File: src/rtl/router_pkg.sv
// ============================================================================
// Module  : router_pkg
// Purpose : Shared router types and port-index constants.
// Revision: 1.0 - initial release
// ============================================================================
`default_nettype none

package router_pkg;

  typedef enum logic [0:0] {
    IDLE   = 1'b0,
    LOCKED = 1'b1
  } arb_state_t;

  localparam int PORT_LOCAL = 0;
  localparam int PORT_N     = 1;
  localparam int PORT_E     = 2;
  localparam int PORT_S     = 3;
  localparam int PORT_W     = 4;

endpackage

`default_nettype wire

File: src/rtl/rr_pick.sv
// ============================================================================
// Module  : rr_pick
// Purpose : Combinational round-robin picker, one-hot at first request after last.
// Revision: 1.0 - initial release
// ============================================================================
`default_nettype none

module rr_pick #(
  parameter  int N  = 5,
  localparam int IW = (N > 1) ? $clog2(N) : 1
) (
  input  logic [N-1:0]  req,
  input  logic [IW-1:0] last,
  output logic [N-1:0]  pick
);

  logic [IW-1:0] idx;
  logic          found;

  // Walk the ring starting just after the previous owner; first hit wins.
  always_comb begin
    pick  = '0;
    found = 1'b0;
    idx   = last;
    for (int k = 0; k < N; k++) begin
      idx = (idx == IW'(N - 1)) ? '0 : idx + IW'(1);
      if (!found && req[idx]) begin
        pick[idx] = 1'b1;
        found     = 1'b1;
      end
    end
  end

endmodule

`default_nettype wire

File: src/rtl/output_port_arbiter.sv
// ============================================================================
// Module  : output_port_arbiter
// Purpose : Packet-granular round-robin arbiter feeding a one-entry output
//           register. Optional lock timeout enabled by ARB_TIMEOUT_EN.
// Revision: 1.0 - initial release
// ============================================================================
`default_nettype none

module output_port_arbiter
  import router_pkg::*;
#(
  parameter int N_PORTS = 5,
  parameter int WIDTH   = 32,
  parameter int TIMEOUT = 255
) (
  input  logic                            clk,
  input  logic                            rst_n,
  input  logic [N_PORTS-1:0]              in_req,
  input  logic [N_PORTS-1:0][WIDTH-1:0]   in_data,
  input  logic [N_PORTS-1:0]              in_tail,
  output logic [N_PORTS-1:0]              in_ack,
  output logic                            out_req,
  output logic [WIDTH-1:0]                out_data,
  output logic                            out_tail,
  input  logic                            out_ack,
  output logic [N_PORTS-1:0]              grant,
  output logic                            err_timeout
);

  localparam int IW = (N_PORTS > 1) ? $clog2(N_PORTS) : 1;

  arb_state_t         state;
  logic [IW-1:0]      last;
  logic [IW-1:0]      owner;
  logic [N_PORTS-1:0] pick;
  logic               out_free;
  logic               xfer;
  logic               xfer_tail;
  logic               hit;

  rr_pick #(.N(N_PORTS)) u_rr_pick (
    .req  (in_req),
    .last (last),
    .pick (pick)
  );

  always_comb begin
    owner = '0;
    for (int i = 0; i < N_PORTS; i++) begin
      if (grant[i]) owner = IW'(i);
    end
  end

  // Accept only when the output register is empty or draining this cycle,
  // and never on the cycle the lock is being forcibly dropped.
  assign out_free  = !out_req || out_ack;
  assign in_ack    = (state == LOCKED && out_free && !hit) ? grant : '0;
  assign xfer      = |(in_req & in_ack);
  assign xfer_tail = xfer && in_tail[owner];

`ifdef ARB_TIMEOUT_EN
  localparam int CW = $clog2(TIMEOUT + 1);
  logic [CW-1:0] idle_cnt;

  assign hit         = (state == LOCKED) && (idle_cnt == CW'(TIMEOUT));
  assign err_timeout = hit;

  always_ff @(posedge clk or negedge rst_n) begin
    if (!rst_n) begin
      idle_cnt <= '0;
    end else if (state == IDLE || xfer) begin
      idle_cnt <= '0;
    end else if (!hit) begin
      idle_cnt <= idle_cnt + CW'(1);
    end
  end
`else
  assign hit         = 1'b0;
  assign err_timeout = 1'b0;
`endif

  always_ff @(posedge clk or negedge rst_n) begin
    if (!rst_n) begin
      state <= IDLE;
      grant <= '0;
      last  <= IW'(N_PORTS - 1);
    end else begin
      case (state)
        IDLE: begin
          if (|in_req) begin
            grant <= pick;
            state <= LOCKED;
          end
        end
        LOCKED: begin
          if (xfer_tail || hit) begin
            last  <= owner;
            grant <= '0;
            state <= IDLE;
          end
        end
        default: begin
          grant <= '0;
          state <= IDLE;
        end
      endcase
    end
  end

  always_ff @(posedge clk or negedge rst_n) begin
    if (!rst_n) begin
      out_req  <= 1'b0;
      out_data <= '0;
      out_tail <= 1'b0;
    end else if (xfer) begin
      out_req  <= 1'b1;
      out_data <= in_data[owner];
      out_tail <= in_tail[owner];
    end else if (out_ack) begin
      out_req  <= 1'b0;
    end
  end

endmodule

`default_nettype wire

File: config.mk
export PLATFORM = asap7
export DESIGN_NAME = output_port_arbiter
export DESIGN_NICKNAME = d
export VERILOG_FILES = /design/src/rtl/router_pkg.sv /design/src/rtl/rr_pick.sv /design/src/rtl/output_port_arbiter.sv
export SDC_FILE = /design/constraint.sdc
export NUM_CORES = 1
export LEC_CHECK = 0
export ABC_AREA = 1
export ABC_CLOCK_PERIOD_IN_PS = 680
export CORE_ASPECT_RATIO = 0.6
export CORE_MARGIN = 1
export CORE_UTILIZATION = 40
export CORNER = TC
export CTS_BUF_LIST = BUFx16f_ASAP7_75t_R
export CTS_CLUSTER_SIZE = 20
export DETAILED_ROUTE_END_ITERATION = 10
export DONT_BUFFER_PORTS = 1
export HOLD_SLACK_MARGIN = 3.0
export PLACE_DENSITY = 0.69
export SYNTH_ARGS = -nofsm -noshare
export SYNTH_HDL_FRONTEND = slang
export SYNTH_HIERARCHICAL = 1
export SYNTH_MINIMUM_KEEP_SIZE = 0
export SYNTH_SLANG_ARGS = --single-unit
File: constraint.sdc
# times in ps, capacitances in fF
create_clock -name clk -period 680 [get_ports clk]
set_clock_uncertainty 20 [all_clocks]
set_input_delay 136 -clock clk [delete_from_list [all_inputs] [get_ports clk]]
set_output_delay 136 -clock clk [all_outputs]
set_load 1 [all_outputs]
* Yosys cells after proc, flatten, opt, wreduce, memory -nomap -nowiden *
Index checks and enable logic that the tools add are counted.

cells by class
  $add $sub $neg = 5
  order comparisons = 11
  eq/ne operators = 7
  muxes and demuxes = 51
  bitwise gates (word level) = 6
  reductions and logical operators = 22

operators by type and width
  kind                   number
  $bmux W32 S3           1
  $mux W5                8
  $mux W32               1
  $lt A3 B4 Y1 const B   6
  $mux W1                20
  $or A5 B5 Y5           4
  $bmux W1 S3            6
  $mux W3                6
  $add A3 B1 Y3 const B  5
  $demux W1 S3           5
  $eq A3 B3 Y1 const B   5
  $ge A3 B1 Y1 const B   5
  $logic_and A1 B1 Y1    11
  $pmux W5 S2            1
  $reduce_or A5 Y1       2
  $and A5 B5 Y5          1
  $logic_not A1 Y1       5
  $mux W2                2
  $reduce_and A2 Y1      2
  $ne A2 B1 Y1 const B   1
  $ne A2 B2 Y1 const B   1
  $pmux W1 S2            1
  $reduce_bool A2 Y1     1
  $logic_or A1 B1 Y1     1
  $not A1 Y1             1

storage, ports and cells
  flip-flop bits (word level) = 43
  input bits = 173
  output and inout bits = 45
  logic and storage cells = 108

* Depth between registers and ports, before layout *
Gate-level depths: netlist of the first run.

  word-level depth = 19
  depth in mapped cells = 17
  depth with buffers taken out = 16

* Hierarchy *
Netlist of the first run, hierarchy kept.

by module, submodules not included
  module               instances  cells an instance  area each (µm²)  sequential area each (µm²)
  output_port_arbiter  1          486                57.460           16.300
  rr_pick              1          141                14.434           0.000

* Worst setup path before layout of the first run *
Ideal clock, no wire load.

  path type = input to register
  from = in in_req[1]
  to = reg grant[0]
  setup time = 8.7 ps
  data arrival time = 384.5 ps
  required time = 651.3 ps
  slack = 266.8 ps
  cell stages on the path = 12
  path buffers = 1
  cells stage by stage = BUFx2 -> NOR2x1 -> OA21x2 -> OAI21x1 -> NOR3x1 -> NAND2x2 -> INVx3 -> NAND3x2 -> OAI21x1 -> AND2x2 -> NAND2x1 -> NAND2x1

on the way
  cells in the longest elaborated chain, start to end = 17
  elaborated cells between the ends (all ways) = 40
  those cells by class = 2 x eq/ne; 21 x mux; 5 x bitwise; 12 x reduce/logical

RTL lines
  element                        line                       text
  start: declaration             output_port_arbiter.sv:18  input logic [N_PORTS-1:0] in_req,
  $bmux W1 S3                    rr_pick.sv:27              if (!found && req[idx]) begin
  $mux W1 (implied by the code)  rr_pick.sv:27
  $mux W1                        rr_pick.sv:27
  $logic_not A1 Y1               rr_pick.sv:27
  $logic_and A1 B1 Y1            rr_pick.sv:27
  $mux W1                        rr_pick.sv:27
  $logic_not A1 Y1               rr_pick.sv:27
  $logic_and A1 B1 Y1            rr_pick.sv:27
  [... 2 more ...]               -
  $logic_and A1 B1 Y1            rr_pick.sv:27
  $mux W1                        rr_pick.sv:27
  $logic_not A1 Y1               rr_pick.sv:27
  $logic_and A1 B1 Y1            rr_pick.sv:27
  $mux W5 (*)                    rr_pick.sv:27
  named net pick[0]              output_port_arbiter.sv:35  logic [N_PORTS-1:0] pick;
  $mux W5 (*)                    output_port_arbiter.sv:90  if (|in_req) begin
  $pmux W5 S2 (*)                output_port_arbiter.sv:88  case (state)
  end signal: assignment         output_port_arbiter.sv:91  grant <= pick;
  end: declaration               output_port_arbiter.sv:26  output logic [N_PORTS-1:0] grant,

Mark *: on every way through the listed nets, which the timed path passes. The rest lies on a longest branch. The select of a mux whose other input is x is not followed.
A chain may end at the register's enable or synchronous reset.

* Worst setup path in the final report of the first run *
  from = reg last[1]
  to = reg grant[2]

on the way
  cells in the longest elaborated chain, start to end = 19
  elaborated cells between the ends (all ways) = 73
  those cells by class = 5 x add/sub; 10 x order compare; 5 x eq/ne; 36 x mux; 4 x bitwise; 13 x reduce/logical

RTL lines
  element                                                                line                       text
  start: declaration                                                     output_port_arbiter.sv:33  logic [IW-1:0] last;
  start signal: assignment                                               output_port_arbiter.sv:86  last <= IW'(N_PORTS - 1);
  start signal: assignment                                               output_port_arbiter.sv:97  last <= owner;
  $add A3 B1 Y3 or $eq A3 B3 Y1 (tied branches)                          rr_pick.sv:26              idx = (idx == IW'(N - 1)) ? '0 : idx + IW'(1);
  $mux W3 (*)                                                            rr_pick.sv:26
  parallel branches: the longest is 14 deep, another holds $lt A3 B4 Y1  -
  $mux W5 (*)                                                            rr_pick.sv:27
  named net pick[2]                                                      output_port_arbiter.sv:35
  $mux W5 (*)                                                            output_port_arbiter.sv:90
  $pmux W5 S2 (*)                                                        output_port_arbiter.sv:88

Mark *: on every way through the listed nets, which the timed path passes. The select of a mux whose other input is x is not followed.

==> results of run 1 <==
==> Yosys cell counts, types with 12 or more instances <==
| cell type | count | area share |
|---|---|---|
| OR3x1 | 15 | 0.018 |
| AOI22x1 | 16 | 0.032 |
| AND3x1 | 39 | 0.047 |
| OA21x2 | 49 | 0.070 |
| AOI21x1 | 32 | 0.052 |
| BUFx2 | 26 | 0.026 |
| DFFASRHQNx1 | 43 | 0.23 |
| NOR3x1 | 12 | 0.027 |
| NOR2x1 | 66 | 0.080 |
| NAND2x1 | 61 | 0.074 |
| AND2x2 | 15 | 0.018 |
| AO21x1 | 40 | 0.049 |
| OAI21x1 | 74 | 0.12 |
| INVx1 | 73 | 0.044 |
==> power by group <==
group	switching (mW)	internal, mW
Clock	0.0308	0.0522
Combinational	0.0108	0.00834
Sequential	0.000298	0.0436
==> stage by stage <==
step           std cells  worst slack [ps]  total power, mW  hold WS, ps    util
2_1_floorplan        669             266.8          0.06286        35.06       -
4_1_cts              723             181.9           0.1465        37.67  0.4234
5_1_grt              723             156.2           0.1501        39.11  0.4234
6_report             723             177.9           0.1461        37.94  0.4234
3_5_place_dp         715             183.5          0.06383        37.29  0.4132
3_3_place_gp         715             190.0          0.06356        37.03  0.4132
==> state kept, by name (all words and copies together) (netlist names) <==
name      cells
out_data     32
state         1
grant         5
out_tail      1
last          3
out_req       1
==> cell usage in the layout, fill, tap and decap left out, drive strengths merged <==
master,count
MAJ,2
OAI21,74
NAND3,9
XNOR2,1
AOI211,4
NOR2,71
TIELO,1
NOR3,12
OR3,15
TIEHI,43
OAI22,1
AND3,39
AO21,40
OR2,10
NAND2,68
BUF,12
OA21,49
DFFASRHQN,43
AND2,15
INV,88
AOI22,16
AOI21,32
AND4,2
==> cell type report <==
| type | instances | area, um^2 | area share |
|---|---|---|---|
| clock buffer | 5 | 1.604 | 0.02137 |
| clock inverter | 3 | 0.1895 | 0.002525 |
| inverter | 85 | 3.995 | 0.05322 |
| multi-input combinational | 460 | 48.22 | 0.6424 |
| sequential | 43 | 16.30 | 0.2172 |
| tap | 76 | 2.216 | 0.02953 |
| tie | 44 | 1.925 | 0.02564 |
| timing repair buffer | 7 | 0.6124 | 0.008159 |
==> cell families (layout without fill, tap and decap cells) <==
kind of cell | Yosys count | count (layout) | share of synthesized area
AO/OA/AOI/OAI | 216 | 216 | 0.3344
AND/OR/NAND/NOR | 241 | 241 | 0.3302
adder cells (fa/ha/maj) | 2 | 2 | 0.003853
flip-flops | 43 | 43 | 0.2267
XOR/XNOR | 1 | 1 | 0.002231
buffers and inverters | 122 | 100 | 0.1014
other | 2 | 44 | 0.001217
==> critical path: stages, from the launching register on <==
cell	delay, ps
DFFASRHQNx1	54
INVx1	70
INVx2	45
NAND3x2	45
INVx1	34
AOI21x1	27
AOI21x1	14
NAND2x1	14
NAND2x1	12
AOI21x1	40
NOR3x1	32
NOR2x1	18
OAI21x1	13
AND2x2	23
NAND2x1	15
NAND2x1	10
==> per-layer routing <==
layer	up-vias	GRT usage	wire length (um)
M7	-	0	0
M6	0	0	1
M5	4	0.04104	144
M4	144	0.05767	312
M3	533	0.1704	787
M2	2957	0.2075	638
M1	2065	-	-
==> worst min path at each step <==
stage / from / cells after the start / end / slack [ps]
floorplan: out_tail / 1 / out_tail / 35
global placement: out_tail / 1 / out_tail / 37
detailed placement: out_tail / 1 / out_tail / 37
CTS: out_tail / 1 / out_tail / 38
global route: out_tail / 1 / out_tail / 39
finish: out_tail / 1 / out_tail / 38
==> impl_metrics.env, run 1 <==
export IMPL_ys_seq_elements=43
export IMPL_ys_flop_type="DFFASRHQNx1"
export IMPL_cts_buffers_inserted=5
export IMPL_die_area_um2=239.1
export IMPL_ff2ff_path_depth=15
export IMPL_cts_tree="built"
export IMPL_avgSynthCellArea_um2=0.1147
export IMPL_stdcell_area_um2=75.06
export IMPL_dp_hpwl_mm=1.528
export IMPL_rsz0062_at_grt="no"
export IMPL_cts_root_buf="BUFx16f"
export IMPL_fp_dieW_um=19.31
export IMPL_drv_slew=0
export IMPL_finalSetupViolations=0
export IMPL_fin_nets=819
export IMPL_ant_nets=0
export IMPL_p_leak_nw=65.97
export IMPL_io_buffers=0
export IMPL_status="completed"
export IMPL_tightest_slew_ps=268.7
export IMPL_cts_resized_gates=0
export IMPL_syn_inst=627
export IMPL_cp_start_kind="flip-flop"
export IMPL_timing_final_crit_period_ps=502.1
export IMPL_clock_fmax_mhz=1992
export IMPL_clockBufferDepth=2
export IMPL_relSlewSlack=0.1604
export IMPL_finalSetupTns_ps=0
export IMPL_crit_start="last[1]"
export IMPL_hold_class="flip-flop to flip-flop"
export IMPL_ys_warnings_count=33
export IMPL_cts_sinks=43
export IMPL_critPathCapture="grant[2]"
export IMPL_crit_type="flip-flop to flip-flop"
export IMPL_cts_max_level=2
export IMPL_yosysUniqueCellTypes=35
export IMPL_pin_count=218
export IMPL_path_max_fanout=14
export IMPL_drt_total_wl_mm=1.883
export IMPL_n_antenna_cell=0
export IMPL_async_flop_share=1.000
export IMPL_dr_pass1_iters=3
export IMPL_critPathRequiredTime_ps=693
export IMPL_fp_row_count=38
export IMPL_timing_hold_violations_final=0
export IMPL_fillCellCount=867
export IMPL_critPathArrivalTime_ps=516
export IMPL_min_period_over_period=0.7384
export IMPL_path_clk_slew_ps=13
export IMPL_r2r_start="last[1]"
export IMPL_avgViaCountPerCell=7.888
export IMPL_vdd_ir_drop_max_mv=1.161
export IMPL_start_util=0.4055
export IMPL_grt_max_degree=44
export IMPL_p_per_area_nw_per_um2=1946
export IMPL_wl_per_cell_um=2.604
export IMPL_vias=5703
export IMPL_endpoint_kind="flip-flop"
export IMPL_gr_total_overflow=0
export IMPL_drive_above_1_share=0.1839
export IMPL_syn_area_um2=71.89
export IMPL_cap_violations=0
export IMPL_grt_pass1_vias=5385
export IMPL_grt_pass1_wl_mm=2.881
export IMPL_drt_iter0_markers=116
export IMPL_die_h_um=12.38
export IMPL_postCtsHoldBufs=0
export IMPL_grt_util_all_layers=0.09595
export IMPL_regToRegSetupSlack_ps=178
export IMPL_gp_congestion=0.5914
export IMPL_postCtsSetupBuffers=0
export IMPL_remaining_drc_errors=0
export IMPL_syn_to_final_growth_pct=4.401
export IMPL_core_area_um2=177.3
export IMPL_worstReg2RegEnd="grant[2]"
export IMPL_yosysSeqAreaShare=0.2267
export IMPL_placed_area_um2=73.26
export IMPL_clk_latency_ps=41
Note: power is estimated with default switching activity, not from simulation.
==> inputs of run 2 (changes only) <==
--- a/config.mk
+++ b/config.mk
@@ -6,7 +6,7 @@
 export NUM_CORES = 1
 export LEC_CHECK = 0
 export ABC_AREA = 1
-export ABC_CLOCK_PERIOD_IN_PS = 680
+export ABC_CLOCK_PERIOD_IN_PS = 480
 export CORE_ASPECT_RATIO = 0.6
 export CORE_MARGIN = 1
 export CORE_UTILIZATION = 40
==> constraint.sdc (replaced) <==
# times in ps, capacitances in fF
create_clock -name clk -period 480 [get_ports clk]
set_clock_uncertainty 20 [all_clocks]
set_input_delay 96 -clock clk [delete_from_list [all_inputs] [get_ports clk]]
set_output_delay 96 -clock clk [all_outputs]
set_load 1 [all_outputs]
==> impl_metrics.env, run 2 (synthesis results as in run 1) <==
export IMPL_dp_hpwl_mm=1.535
export IMPL_fillCellCount=891
export IMPL_cts_resized_gates=0
export IMPL_reg_largest_list="out_data x32, grant x5, last x3"
export IMPL_dr_pass1_iters=4
export IMPL_critPathRequiredTime_ps=493
export IMPL_path_clk_slew_ps=12
export IMPL_drv_slew=0
export IMPL_remaining_drc_errors=0
export IMPL_die_area_um2=239.1
export IMPL_ant_nets=0
export IMPL_largest_register="out_data"
export IMPL_timing_final_crit_period_ps=442.3
export IMPL_place_ws_ps=40.31
export IMPL_finalSetupTns_ps=0
export IMPL_grt_max_degree=44
export IMPL_fin_nets=827
export IMPL_start_util=0.4055
export IMPL_rsz0062_at_grt="no"
export IMPL_grt_pass1_vias=5342
export IMPL_gp_congestion=0.5920
export IMPL_vdd_ir_drop_max_mv=1.955
export IMPL_cts_tree="built"
export IMPL_n_antenna_cell=0
export IMPL_p_leak_nw=67.72
export IMPL_io_buffers=0
export IMPL_clk_latency_ps=41
export IMPL_final_cell_mix="OAI21x1 (74), INVx1 (72), NOR2x1 (66), NAND2x1 (61), OA21x2 (49)"
export IMPL_dr_wl_m4_um=262
export IMPL_min_period_over_period=0.9214
export IMPL_gr_total_overflow=0
export IMPL_crit_type="flip-flop to flip-flop"
export IMPL_tightest_slew_ps=183.4
export IMPL_largest_reg_flops=32
export IMPL_finalSetupViolations=0
export IMPL_drt_iter0_markers=95
export IMPL_status="completed"
export IMPL_relSlewSlack=0.4267
export IMPL_grt_pass1_wl_mm=2.816
export IMPL_core_area_um2=177.3
export IMPL_pin_count=218
export IMPL_fp_row_count=38
export IMPL_placed_area_um2=74.02
export IMPL_wl_m3_um=759
export IMPL_fp_dieW_um=19.31
export IMPL_final_util=0.4272
export IMPL_critPathArrivalTime_ps=455
export IMPL_cp_start_kind="flip-flop"
export IMPL_endpoint_kind="flip-flop"
export IMPL_wl_per_cell_um=2.523
export IMPL_path_max_fanout=7
export IMPL_regToRegSetupSlack_ps=38
export IMPL_syn_to_final_growth_pct=5.354
export IMPL_vias=5606
export IMPL_clockBufferDepth=2
export IMPL_postCtsHoldBufs=0
export IMPL_die_h_um=12.38
export IMPL_drive_above_1_share=0.1942
export IMPL_hold_class="primary input to asynchronous set/reset pin"
export IMPL_timing_hold_violations_final=0
export IMPL_cts_buffers_inserted=5
export IMPL_stdcell_area_um2=75.74
export IMPL_setup_ws_ps=37.71
export IMPL_cts_sinks=43
export IMPL_cts_max_level=2
export IMPL_drt_m2_wl_um=683
export IMPL_cap_violations=0
export IMPL_postCtsSetupBuffers=0
export IMPL_layout_commonest_cell="OAI21x1"
export IMPL_cts_root_buf="BUFx16f"
export IMPL_p_per_area_nw_per_um2=2697
export IMPL_clock_fmax_mhz=2261
export IMPL_grt_util_all_layers=0.09407
export IMPL_drt_total_wl_mm=1.842
export IMPL_avgViaCountPerCell=7.679
-- run 2: changes by cell type in the layout (fill, tap and decap cells not counted) --
cell,before,now
BUFx6f,0,1
INVx3,4,2
BUFx3,7,14
INVx2,10,12
INVx1,73,72
-- run 2: layout make-up --
| type | count | area [um^2] | share of cell area |
|---|---|---|---|
| multi-input cells | 460 | 48.22 | 0.6366 |
| flip-flops and latches | 43 | 16.30 | 0.2152 |
| inverters | 85 | 3.995 | 0.05274 |
| well taps | 76 | 2.216 | 0.02926 |
| tie cells | 44 | 1.925 | 0.02541 |
| clock buffers | 5 | 1.604 | 0.02117 |
| repair buffers | 15 | 1.371 | 0.01809 |
| clock inverters | 2 | 0.1166 | 0.001540 |
-- run 2: routing by layer --
layer  track usage  part of all wire  vias to the layer above
M4         0.05073              0.14                      144
M1               -                 -                     2080
M3          0.1644              0.41                      454
M6               0                 0                        0
M5         0.03837             0.074                        0
M7               0                 0                        -
M2          0.2136              0.37                     2928
-- run 2: critical path, cell delays in order (launching register included) --
cell         delay, ps
DFFASRHQNx1         54
INVx1               29
BUFx3               41
NAND3x2             41
INVx1               30
AOI21x1             25
AOI21x1             14
NAND2x1             14
NAND2x1             12
AOI21x1             40
NOR3x1              33
NOR2x1              19
OAI21x1             13
AND2x2              22
NAND2x1             13
NAND2x1             10
-- run 2: where the power goes --
group / internal [mW] / leakage, nW / switching, mW
logic: 0.0118 / 58.9 / 0.0154
registers: 0.0618 / 6.18 / 0.000418
clock network: 0.0730 / 2.66 / 0.0418
total: 0.147 / 67.7 / 0.0575
-- run 2: path summary, 6_finish.rpt --
| kind | start | to | cells past startpoint |
|---|---|---|---|
| setup / recovery | last[0] | grant[1] | 15 |
| hold / removal | rst_n | out_data[30] | 0 |
| setup reg to reg | last[0] | grant[1] | 15 |
| hold reg to reg | out_tail | out_tail | 1 |
| max in group asynchronous | rst_n | last[2] | 0 |
| min in group clk | out_tail | out_tail | 1 |
-- run 2: per-stage QoR --
step,cells,total power [mW],hold WS [ps]
after floorplan,669,0.08902,35.06
after global placement,723,0.09030,37.11
after detailed placement,723,0.09056,37.77
after CTS,730,0.2049,9.838
after global routing,730,0.2103,9.992
final,730,0.2043,10.98
